`config.mk`:
```
export PLATFORM = ihp-sg13g2
export DESIGN_NAME = regfile_wb_flat
export DESIGN_NICKNAME = d
export VERILOG_FILES = /design/src/rtl/regfile_wb_if.sv /design/src/rtl/regfile_wb.sv /design/src/flat_wrapper.sv
export SDC_FILE = /design/constraint.sdc
export NUM_CORES = 2
export LEC_CHECK = 0
export ABC_AREA = 1
export BUFFER_PORTS_ARGS = -buffer_cell sg13g2_buf_2
export CAP_MARGIN = 20
export CORE_ASPECT_RATIO = 0.5
export CORE_UTILIZATION = 35
export DETAILED_ROUTE_END_ITERATION = 10
export PLACE_DENSITY_LB_ADDON = 0.15
export SKIP_CTS_REPAIR_TIMING = 1
export SYNTH_ARGS = -nofsm -noshare
export SYNTH_HDL_FRONTEND = slang
export SYNTH_SLANG_ARGS = --single-unit
```
`constraint.sdc`:
```
create_clock -name clk -period 3.5 [get_ports clk]
set_input_delay 0.35 -clock clk [delete_from_list [all_inputs] [get_ports clk]]
set_output_delay 0.35 -clock clk [all_outputs]
set_load 0.02 [all_outputs]
```
`src/rtl/regfile_wb_if.sv`:
```
// Writeback-stage and decode read-port bundle for the architectural register file.
// The pipeline side is the master; the register file is the slave.
interface regfile_wb_if #(
  parameter int DATA_W = 32,
  parameter int AW     = 5
);
  logic              regwriteW;
  logic              memtoregW;
  logic [AW-1:0]     writeregW;
  logic [DATA_W-1:0] aluoutW;
  logic [DATA_W-1:0] readdataW;
  logic [AW-1:0]     ra1D;
  logic [AW-1:0]     ra2D;
  logic [DATA_W-1:0] rd1D;
  logic [DATA_W-1:0] rd2D;
  logic [DATA_W-1:0] resultW;

  modport master (
    output regwriteW, memtoregW, writeregW, aluoutW, readdataW, ra1D, ra2D,
    input  rd1D, rd2D, resultW
  );

  modport slave (
    input  regwriteW, memtoregW, writeregW, aluoutW, readdataW, ra1D, ra2D,
    output rd1D, rd2D, resultW
  );
endinterface

```
`src/rtl/regfile_wb.sv`:
```
// MIPS architectural register file at the MEM/WB boundary: result select, posedge
// commit, r0 hardwired to zero, and same-cycle write-to-read bypass on both read ports.
module regfile_wb #(
  parameter int DATA_W = 32,
  parameter int NREGS  = 32
) (
  input logic         clk,
  input logic         reset,
  regfile_wb_if.slave wb
);
  localparam int AW = $clog2(NREGS);

  logic [DATA_W-1:0] regs [NREGS];
  logic [DATA_W-1:0] result;
  logic              we_eff;

  assign result     = wb.memtoregW ? wb.readdataW : wb.aluoutW;
  assign wb.resultW = result;

  // Reset gates the enable so the bypass is suppressed while the array is being cleared.
  assign we_eff = wb.regwriteW && (wb.writeregW != '0) && !reset;

  always_ff @(posedge clk) begin
    if (reset) begin
      for (int i = 0; i < NREGS; i++) begin
        regs[i] <= '0;
      end
    end else if (we_eff) begin
      regs[wb.writeregW] <= result;
    end
  end

  always_comb begin
    wb.rd1D = '0;
    if (wb.ra1D != '0) begin
      if (we_eff && (wb.ra1D == wb.writeregW)) begin
        wb.rd1D = result;
      end else begin
        wb.rd1D = regs[wb.ra1D];
      end
    end
  end

  always_comb begin
    wb.rd2D = '0;
    if (wb.ra2D != '0) begin
      if (we_eff && (wb.ra2D == wb.writeregW)) begin
        wb.rd2D = result;
      end else begin
        wb.rd2D = regs[wb.ra2D];
      end
    end
  end

  logic [AW-1:0] unused_aw;
  assign unused_aw = '0;
endmodule

```
`src/flat_wrapper.sv`:
```
// flat-port wrapper written by rule: the top's interface ports become plain ports
module regfile_wb_flat 
#(
  parameter int DATA_W = 32,
  parameter int NREGS  = 32
)
  (clk, reset, wb_regwriteW, wb_memtoregW, wb_writeregW, wb_aluoutW, wb_readdataW, wb_ra1D, wb_ra2D, wb_rd1D, wb_rd2D, wb_resultW);
  regfile_wb_if #(.DATA_W(DATA_W), .AW(5)) wb_i ();
  input logic clk;
  input logic reset;
  input wire logic [$bits(wb_i.regwriteW)-1:0] wb_regwriteW;
  input wire logic [$bits(wb_i.memtoregW)-1:0] wb_memtoregW;
  input wire logic [$bits(wb_i.writeregW)-1:0] wb_writeregW;
  input wire logic [$bits(wb_i.aluoutW)-1:0] wb_aluoutW;
  input wire logic [$bits(wb_i.readdataW)-1:0] wb_readdataW;
  input wire logic [$bits(wb_i.ra1D)-1:0] wb_ra1D;
  input wire logic [$bits(wb_i.ra2D)-1:0] wb_ra2D;
  output wire logic [$bits(wb_i.rd1D)-1:0] wb_rd1D;
  output wire logic [$bits(wb_i.rd2D)-1:0] wb_rd2D;
  output wire logic [$bits(wb_i.resultW)-1:0] wb_resultW;
  assign wb_i.regwriteW = wb_regwriteW;
  assign wb_i.memtoregW = wb_memtoregW;
  assign wb_i.writeregW = wb_writeregW;
  assign wb_i.aluoutW = wb_aluoutW;
  assign wb_i.readdataW = wb_readdataW;
  assign wb_i.ra1D = wb_ra1D;
  assign wb_i.ra2D = wb_ra2D;
  assign wb_rd1D = wb_i.rd1D;
  assign wb_rd2D = wb_i.rd2D;
  assign wb_resultW = wb_i.resultW;
  regfile_wb #(.DATA_W(DATA_W), .NREGS(NREGS)) u_core (.clk(clk), .reset(reset), .wb(wb_i));
endmodule
```
`ihp-sg13g2_excerpts/config.mk`:
```
# From ihp-sg13g2/config.mk (excerpt)
# The design's config.mk overrides what is set with ?=.
export DONT_USE_CELLS += \
sg13g2_lgcp_1 \
sg13g2_sighold \
sg13g2_slgcp_1 \
sg13g2_dfrbp_2
export IO_PLACER_V ?= Metal2
export IO_PLACER_H ?= Metal3
export CORE_MARGIN ?= 17.5
export PLACE_DENSITY ?= 0.65
export MIN_ROUTING_LAYER    ?= Metal2
export MAX_ROUTING_LAYER    ?= Metal5
```
`ihp-sg13g2_excerpts/tech.lef`:
```
# From ihp-sg13g2/lef/sg13g2_tech.lef (excerpt)
LAYER Metal2
  TYPE ROUTING ;
  DIRECTION VERTICAL ;
  PITCH 0.48 ;
  WIDTH 0.20 ;
END Metal2
LAYER Metal3
  TYPE ROUTING ;
  DIRECTION HORIZONTAL ;
  PITCH 0.42 ;
  WIDTH 0.20 ;
END Metal3
LAYER Metal4
  TYPE ROUTING ;
  DIRECTION VERTICAL ;
  PITCH 0.48 ;
  WIDTH 0.20 ;
END Metal4
LAYER Metal5
  TYPE ROUTING ;
  DIRECTION HORIZONTAL ;
  PITCH 0.42 ;
  WIDTH 0.20 ;
END Metal5
# From ihp-sg13g2/lef/sg13g2_stdcell.lef (excerpt)
SITE CoreSite
  CLASS CORE ;
  SIZE 0.48 BY 3.78 ;
END CoreSite
```
`ihp-sg13g2_excerpts/setRC.tcl`:
```
# From ihp-sg13g2/setRC.tcl (excerpt)
# kohm/um and pF/um, for estimates until the routed wires are extracted.
set_layer_rc -layer Metal2 -resistance 2.53519E-03 -capacitance 1.69121E-04
set_layer_rc -layer Metal3 -resistance 1.54329E-03 -capacitance 1.82832E-04
set_layer_rc -layer Metal4 -resistance 6.31424E-04 -capacitance 1.66454E-04
set_layer_rc -layer Metal5 -resistance 6.84051E-04 -capacitance 8.57431E-05
set_wire_rc -signal -resistance 2.07259E-03 -capacitance 1.73072E-04
set_wire_rc -clock -resistance 2.48603E-03 -capacitance 1.44812E-04
```
`ihp-sg13g2_excerpts/cells.lib`:
```
/* Parts of the Liberty data used for synthesis and timing (excerpt, values as in the source).
   Cells: for some kinds of gate, the type with the most instances after synthesis. Some cells of
   the worst setup path after synthesis are included. Some of that path's arcs have their delay
   table, in full. Other cells, attributes and tables are omitted. */
/* ihp-sg13g2/lib/sg13g2_stdcell_typ_1p20V_25C.lib */
library (sg13g2_stdcell_typ_1p20V_25C) {
  delay_model : table_lookup;
  capacitive_load_unit (1,pf);
  leakage_power_unit : "1pW";
  time_unit : "1ns";
  voltage_unit : "1V";
  input_threshold_pct_fall : 50;
  input_threshold_pct_rise : 50;
  nom_temperature : 25;
  nom_voltage : 1.2;
  output_threshold_pct_fall : 50;
  output_threshold_pct_rise : 50;
  slew_lower_threshold_pct_fall : 20;
  slew_lower_threshold_pct_rise : 20;
  slew_upper_threshold_pct_fall : 80;
  slew_upper_threshold_pct_rise : 80;
  operating_conditions (sg13g2_stdcell_typ_1p20V_25C) {
    process : 1;
    temperature : 25;
    voltage : 1.2;
  }
  lu_table_template (TIMING_DELAY_7x7ds1) {
    variable_1 : input_net_transition;
    variable_2 : total_output_net_capacitance;
  }
  cell (sg13g2_buf_2) {
    area : 9.072;
    cell_leakage_power : 181.545;
    pin (X) {
      direction : "output";
      function : "A";
    }
    pin (A) {
      direction : "input";
      capacitance : 0.00261926;
    }
  }
  cell (sg13g2_buf_4) {
    area : 14.5152;
    pin (X) {
      direction : "output";
      function : "A";
      timing () {
        related_pin : "A";
        timing_sense : positive_unate;
        timing_type : combinational;
        cell_rise (TIMING_DELAY_7x7ds1) {
          index_1 ("0.0186, 0.0966, 0.174, 0.3294, 0.6408, 1.263, 2.5074");
          index_2 ("0.001, 0.0936, 0.156, 0.2592, 0.432, 0.72, 1.2");
          values ( \
            "0.0708627, 0.146472, 0.190494, 0.262318, 0.382614, 0.582578, 0.915767", \
            "0.112562, 0.189354, 0.233147, 0.305124, 0.425221, 0.625319, 0.958699", \
            "0.142069, 0.221334, 0.264958, 0.336668, 0.456993, 0.657009, 0.989728", \
            "0.186016, 0.270647, 0.313167, 0.384914, 0.504516, 0.704125, 1.03711", \
            "0.250398, 0.343617, 0.387176, 0.458528, 0.576566, 0.774763, 1.10751", \
            "0.343592, 0.452729, 0.497676, 0.567669, 0.685707, 0.882699, 1.21466", \
            "0.476174, 0.609273, 0.659483, 0.731131, 0.84833, 1.04444, 1.3752" \
          );
        }
      }
    }
    pin (A) {
      direction : "input";
      capacitance : 0.00370215;
    }
  }
  cell (sg13g2_dfrbpq_1) {
    area : 48.9888;
    cell_leakage_power : 510.516;
    pin (Q) {
      direction : "output";
      function : "IQ";
    }
    pin (CLK) {
      direction : "input";
      capacitance : 0.00276968;
    }
    pin (D) {
      direction : "input";
      capacitance : 0.00141962;
    }
    pin (RESET_B) {
      direction : "input";
      capacitance : 0.00508666;
    }
    ff (IQ,IQN) {
      clear : "RESET_B'";
      clocked_on : "CLK";
      next_state : "D";
    }
  }
  cell (sg13g2_inv_1) {
    area : 5.4432;
    cell_leakage_power : 63.0032;
    pin (Y) {
      direction : "output";
      function : "!(A)";
    }
    pin (A) {
      direction : "input";
      capacitance : 0.00286745;
    }
  }
  cell (sg13g2_nand2_1) {
    area : 7.2576;
    cell_leakage_power : 81.2456;
    pin (Y) {
      direction : "output";
      function : "!(A*B)";
    }
    pin (A) {
      direction : "input";
      capacitance : 0.00288593;
    }
    pin (B) {
      direction : "input";
      capacitance : 0.00297812;
    }
  }
  cell (sg13g2_nor2_1) {
    area : 7.2576;
    pin (Y) {
      direction : "output";
      function : "!(A+B)";
      timing () {
        related_pin : "B";
        timing_sense : negative_unate;
        timing_type : combinational;
        cell_rise (TIMING_DELAY_7x7ds1) {
          index_1 ("0.0186, 0.0966, 0.174, 0.3294, 0.6408, 1.263, 2.5074");
          index_2 ("0.001, 0.0234, 0.039, 0.0648, 0.108, 0.18, 0.3");
          values ( \
            "0.0354437, 0.167884, 0.257977, 0.406183, 0.654438, 1.06774, 1.75696", \
            "0.0583183, 0.203188, 0.293381, 0.442158, 0.690831, 1.10461, 1.79402", \
            "0.0706742, 0.236449, 0.327929, 0.476635, 0.725244, 1.14, 1.82824", \
            "0.0875366, 0.294866, 0.395804, 0.54924, 0.798443, 1.21217, 1.90141", \
            "0.110238, 0.382659, 0.507416, 0.682432, 0.944948, 1.36212, 2.05097", \
            "0.139966, 0.503209, 0.664244, 0.885028, 1.19355, 1.64636, 2.34522", \
            "0.178398, 0.659607, 0.878351, 1.16965, 1.5666, 2.11326, 2.89652" \
          );
        }
      }
    }
    pin (A) {
      direction : "input";
      capacitance : 0.00304068;
    }
    pin (B) {
      direction : "input";
      capacitance : 0.00291906;
    }
  }
  cell (sg13g2_o21ai_1) {
    area : 9.072;
    cell_leakage_power : 126.64;
    pin (Y) {
      direction : "output";
      function : "!((A1+A2)*B1)";
    }
    pin (A1) {
      direction : "input";
      capacitance : 0.00337155;
    }
    pin (A2) {
      direction : "input";
      capacitance : 0.0033406;
    }
    pin (B1) {
      direction : "input";
      capacitance : 0.00320963;
    }
  }
}
```
; ---- Yosys cells after proc, flatten, opt, wreduce, memory -nomap -nowiden
; Memories as Yosys holds them, arrays and structs flattened.
; Index checks and enable logic that the tools add are counted.
[classes]
n_reduce_logical = 9
mux = 13
addsub = 0
n_lt_le_gt_ge = 0
n_shift = 0
n_div = 0
multipliers = 0
bitwise_logic = 0
n_eq_ne = 2
[op_table]
columns = operator, n
row1 = 32-bit 2-to-1 mux, 6
row2 = 32-bit OR reduction, 1
row3 = 5-bit nonzero test, 3
row4 = 5-bit equality test, 2
row5 = 1-bit 2-to-1 mux, 6
row6 = 5-bit 2-to-1 mux, 1
row7 = 1-bit logical AND, 4
row8 = 1-bit zero test, 1
[word_totals]
ram_bits = 1024
regBits = 0
elab_cells = 25
n_memories = 1
rom_bits = 0
latch_bits = 0
[memory_table]
columns = memory, words, width, read_ports, rd_ports_with_merged_regs, wr, line
row1 = u_core.regs, 32, 32, 2, 0, 32, regfile_wb.sv:13  ; logic [DATA_W-1:0] regs [NREGS];

; ---- Longest topological paths before layout
[depth]
word_depth = 8
mapped_depth = 14
depth_no_buf = 10

; ---- Least setup slack after synthesis
; No wires, ideal clock.
[synth_timing]
kind = input-to-output
startpoint = in wb_ra2D[3]
endpoint = out wb_rd2D[20]
path_buffers = 5
path_slack_ps = 1846
cell_stages = 14
arrival_ps = 1304
required_time_ps = 3150
cell_sequence = buf_2 nor2_1 buf_4 nand2_1 buf_4 inv_2 buf_8 buf_8 a21oi_1 nor2_1 nor2_1 nand2_1 nand2_1 a21oi_1
[synth_via]
elab_chain_len = 4
elab_cells_between_ends = 6
cone_classes = eq/ne (1) / mux (2) / reduce/logical (2) / memory (1)
[synth_rtl]
columns = item, line
row1 = start: declaration, flat_wrapper.sv:17  ; input wire logic [$bits(wb_i.ra2D)-1:0] wb_ra2D;
row2 = "parallel branches: the longest is 3 deep, another holds memory 32 x 32 bit", n/a
row3 = 32-bit 2-to-1 mux *, regfile_wb.sv:46  ; if (wb.ra2D != '0) begin
row4 = end: declaration, flat_wrapper.sv:19  ; output wire logic [$bits(wb_i.rd2D)-1:0] wb_rd2D;
; Mark *: on every way between the ends.

; ---- Final worst setup path
[layout_timing]
startpoint = in wb_ra2D[2]
endpoint = out wb_rd2D[11]
; The elaborated chain is that of the path after synthesis.

; ---- Cells and area after synthesis, for the excerpt's cell types
[synth_cell_usage]
columns = cell, n, area_um2
row1 = nand2_1, 2928, 21250.3
row2 = dfrbpq_1, 992, 48596.9
row3 = inv_1, 818, 4452.5
row4 = o21ai_1, 743, 6740.5
row5 = buf_2, 363, 3293.1
row6 = nor2_1, 308, 2235.3
row7 = buf_4, 100, 1451.5
row8 = other types (26), 3128, 34748.9
row9 = total, 9380, 122769.1

; ---- Slew, load and delay along the worst setup path after synthesis
; No wires, ideal clock.
[synth_launch]
kind = input-to-output
port_arrival_ns = 0.3500
[synth_arcs]
columns = cell, pins, edges, in_slew_ns, output_load_pF, arc_delay_ns, out_arrival_ns
row1 = buf_2, A to X, fall to fall, 0.0000, 0.0132, 0.0687, 0.4187
row2 = nor2_1, B to Y, fall to rise, 0.0329, 0.0039, 0.0568, 0.4755
row3 = buf_4, A to X, rise to rise, 0.0530, 0.0225, 0.1070, 0.5825
row4 = nand2_1, A to Y, rise to fall, 0.0408, 0.0036, 0.0479, 0.6304
row5 = buf_4, A to X, fall to fall, 0.0368, 0.0295, 0.0910, 0.7214
row6 = inv_2, A to Y, fall to rise, 0.0376, 0.0087, 0.0340, 0.7554
row7 = buf_8, A to X, rise to rise, 0.0286, 0.0522, 0.0808, 0.8363
row8 = buf_8, A to X, rise to rise, 0.0395, 0.0307, 0.0777, 0.9140
row9 = a21oi_1, A1 to Y, rise to fall, 0.0296, 0.0031, 0.0525, 0.9665
row10 = nor2_1, A to Y, fall to rise, 0.0418, 0.0030, 0.0608, 1.0273
row11 = nor2_1, B to Y, rise to fall, 0.0457, 0.0029, 0.0344, 1.0617
row12 = nand2_1, B to Y, fall to rise, 0.0290, 0.0029, 0.0356, 1.0972
row13 = nand2_1, A to Y, rise to fall, 0.0302, 0.0030, 0.0424, 1.1396
row14 = a21oi_1, A1 to Y, fall to rise, 0.0322, 0.0200, 0.1642, 1.3038
[synth_capture]
arrival_ns = 1.3038
required_time_ns = 3.1500
path_slack_ns = 1.8462

==> results.sh <==
export IMPL_status="finished with violations"
export IMPL_violations="max-fanout violations"
export IMPL_firstDrtPassIters=5
export IMPL_hp_class="primary input to register"
export IMPL_critPathLaunchType="primary input"
export IMPL_grt_max_degree=17
export IMPL_ant_nets=0
export IMPL_nets=11121
export IMPL_layout_common_cells="nand2_1, nand3_1, buf_1"
export IMPL_syn_avg_cell_area_um2=13.1
export IMPL_critPathMaxFanout=8
export IMPL_r2r_start="u_core.regs[1][26]"
export IMPL_wl_mm=408
export IMPL_grt_pass1_wl_mm=564
export IMPL_r2r_cells=2
export IMPL_clk_pin_slew_worst_paths_ns=0.02
export IMPL_fmax_mhz=327
export IMPL_yosysWarnings=1
export IMPL_largest_reg_flops=992
export IMPL_clk_latency_ns=0.43
export IMPL_io_buffers=178
export IMPL_period_minus_slack_ns=3.06
export IMPL_via_per_inst=5.95
export IMPL_grt_pass1_vias=65017
export IMPL_end_kind="output pin"
export IMPL_setup_tns_ns=0
export IMPL_drtIter0Drc=4665
export IMPL_ys_top_cells_by_area="dfrbpq_1, nand2_1, nand3_1"
export IMPL_final_util=0.390
export IMPL_finalHoldViolCount=0
export IMPL_finalSetupViolCount=0
export IMPL_synth_top_area_share=0.396
export IMPL_cp_required_ns=3.15
export IMPL_hold_ws_ns=0.262
export IMPL_syn_to_final_growth_pct=10.7
export IMPL_comb_power_share=0.095
export IMPL_powerDensity_mw_per_mm2=218
export IMPL_p_leak_uw=13.7
export IMPL_p_int_uw=23500
export IMPL_regMostFlops="u_core.regs"
export IMPL_place_area_mm2=0.128
export IMPL_seq_area_frac_synth=0.396
export IMPL_gr_usage_all_layers=0.129
export IMPL_vias=65740
export IMPL_yosys_area_top_type="dfrbpq_1"
export IMPL_layout_commonest_cell="nand2_1"
export IMPL_drc=0
export IMPL_arrival_ns=2.71
export IMPL_cts_tree="done"
export IMPL_rrSetupSlack_ns=2.94
export IMPL_dp_hpwl_mm=333
export IMPL_gr_total_overflow=0
export IMPL_reg_largest_list="u_core.regs (992)"
export IMPL_hold_path_depth=4
export IMPL_drive_gt1_frac=0.0979
export IMPL_gp_congestion=0.538
export IMPL_ctsRootBufferMaster="buf_16"
export IMPL_h_tree_depth=5
export IMPL_cts_buffer_depth=4
export IMPL_tightestPinTransition_ns=0.811
export IMPL_period_share=0.874
export IMPL_synth_cells=9380
export IMPL_std_cell_rows=110
export IMPL_power_frac_seq=0.523
export IMPL_cts_inserted_buffers=173
export IMPL_avgRoutedWirePerCell_um=37.0
export IMPL_yosysUniqueCellTypes=33
export IMPL_maxSlewHeadroom=0.677
export IMPL_worstHoldStart="reset"
export IMPL_ir_worst_vdd_v=0.0306
export IMPL_die_w_um=873
export IMPL_dieArea_mm2=0.396
export IMPL_holdPathEnd="u_core.regs[17][6]"
export IMPL_fanout_violations=3
export IMPL_rsz0062_at_grt="no"
export IMPL_core_mm2=0.348
export IMPL_final_max_slew_violation_count=0
export IMPL_finalClockSkew_ns=0
export IMPL_p_sw_uw=6140
export IMPL_pin_count=179
export IMPL_antenna_found_initial=9
export IMPL_die_h_um=454
export IMPL_drv_cap=0
export IMPL_worst_r2r_endpoint="u_core.regs[1][26]"
export IMPL_initial_core_util=0.353
export IMPL_netlist_area_mm2=0.123
export IMPL_tapCellCount=0
export IMPL_synth_seq_cells=992
export IMPL_swShare=0.207
export IMPL_cts_sinks=992
export IMPL_critPathKind="primary input to output pin"
export IMPL_final_cell_area_mm2=0.136
export IMPL_power_frac_clock=0.382
cell families (layout without fill, tap and decap cells):
logic type	count (synthesis)	in the layout	share of synthesized area
AOI/OAI and AO/OA	1065	1065	0.0789
xor gates and xnor gates	10	10	0.00118
buffers and inverters	1714	2383	0.148
DFF	992	992	0.396
muxes	18	18	0.00266
other	1	996	0.0000591
and+or+nand+nor	5580	5580	0.374
layout make-up:
cell class              instances  area [um^2]
clock buffers                 177         8030
repair buffers               1331        10400
flip-flops and latches        992        48600
multi-input cells            6673        56000
fillers                     22983       212000
tie cells                     992         7200
inverters                     875         5580
diodes                          4         21.8
cells in the mapped netlist:
cell type / n
a21oi_2: 1
a22oi_1: 13
buf_2: 363
tiehi: 1
nor2_2: 19
o21ai_1: 743
inv_1: 818
nand2b_2: 3
inv_16: 12
mux2_1: 18
nand4_1: 4
inv_4: 5
xor2_1: 6
nor3_2: 8
nor4_1: 2
nand2_2: 533
buf_4: 100
nand3b_1: 6
a21oi_1: 308
buf_16: 101
nand2b_1: 91
nand3_1: 1655
dfrbpq_1: 992
nor3_1: 2
buf_1: 199
inv_2: 6
nor2_1: 308
nor2b_1: 20
buf_8: 76
and2_1: 1
xnor2_1: 4
nand2_1: 2928
inv_8: 34
worst max path at each step:
| stage | startpoint | endpoint | slack (ns) |
|---|---|---|---|
| floorplan | wb_ra2D[3] | wb_rd2D[20] | 1.85 |
| global route | wb_ra2D[1] | wb_rd2D[8] | 0.26 |
| detailed placement | wb_ra1D[2] | wb_rd1D[28] | 0.45 |
| finish | wb_ra2D[2] | wb_rd2D[11] | 0.44 |
| global placement | wb_ra1D[2] | wb_rd1D[28] | 0.44 |
| CTS | wb_ra1D[2] | wb_rd1D[28] | 0.44 |
power groups by stage:
stage | Combinational [uW] | Clock (uW) | Sequential (uW)
CTS | 2770 | 11300 | 15500
floorplan | 1700 | 0 | 15600
global placement | 2770 | 0 | 15600
global route | 3070 | 11800 | 15500
finish | 2820 | 11300 | 15500
detailed placement | 2760 | 0 | 15600
worst max-delay path, stage by stage:
cell,delay (ns)
buf_2,0.18
buf_1,0.17
buf_1,0.18
buf_1,0.19
buf_1,0.19
buf_1,0.19
buf_1,0.20
buf_1,0.20
nand3_1,0.12
nand3_1,0.06
nand3_1,0.16
nand2_1,0.12
nand2_1,0.07
a21oi_1,0.16
buf_2,0.16
routing by layer:
layer,track usage,wire length (um),vias up,share of wire
Metal5,0.00147,1860,-,0.0046
Metal4,0.00525,19500,91,0.048
Metal2,0.264,176000,30691,0.43
Metal3,0.244,211000,2179,0.52
Metal1,-,-,32779,-
stage by stage:
step                      power [uW]  std cells  worst slack, ns
after floorplan                17300      10371             1.85
after global placement         18400      10863            0.437
after detailed placement       18400      10863            0.449
after CTS                      29600      11040            0.441
after global routing           30300      11040            0.262
final                          29700      11044            0.440
Note: power is estimated with default switching activity, not from simulation.
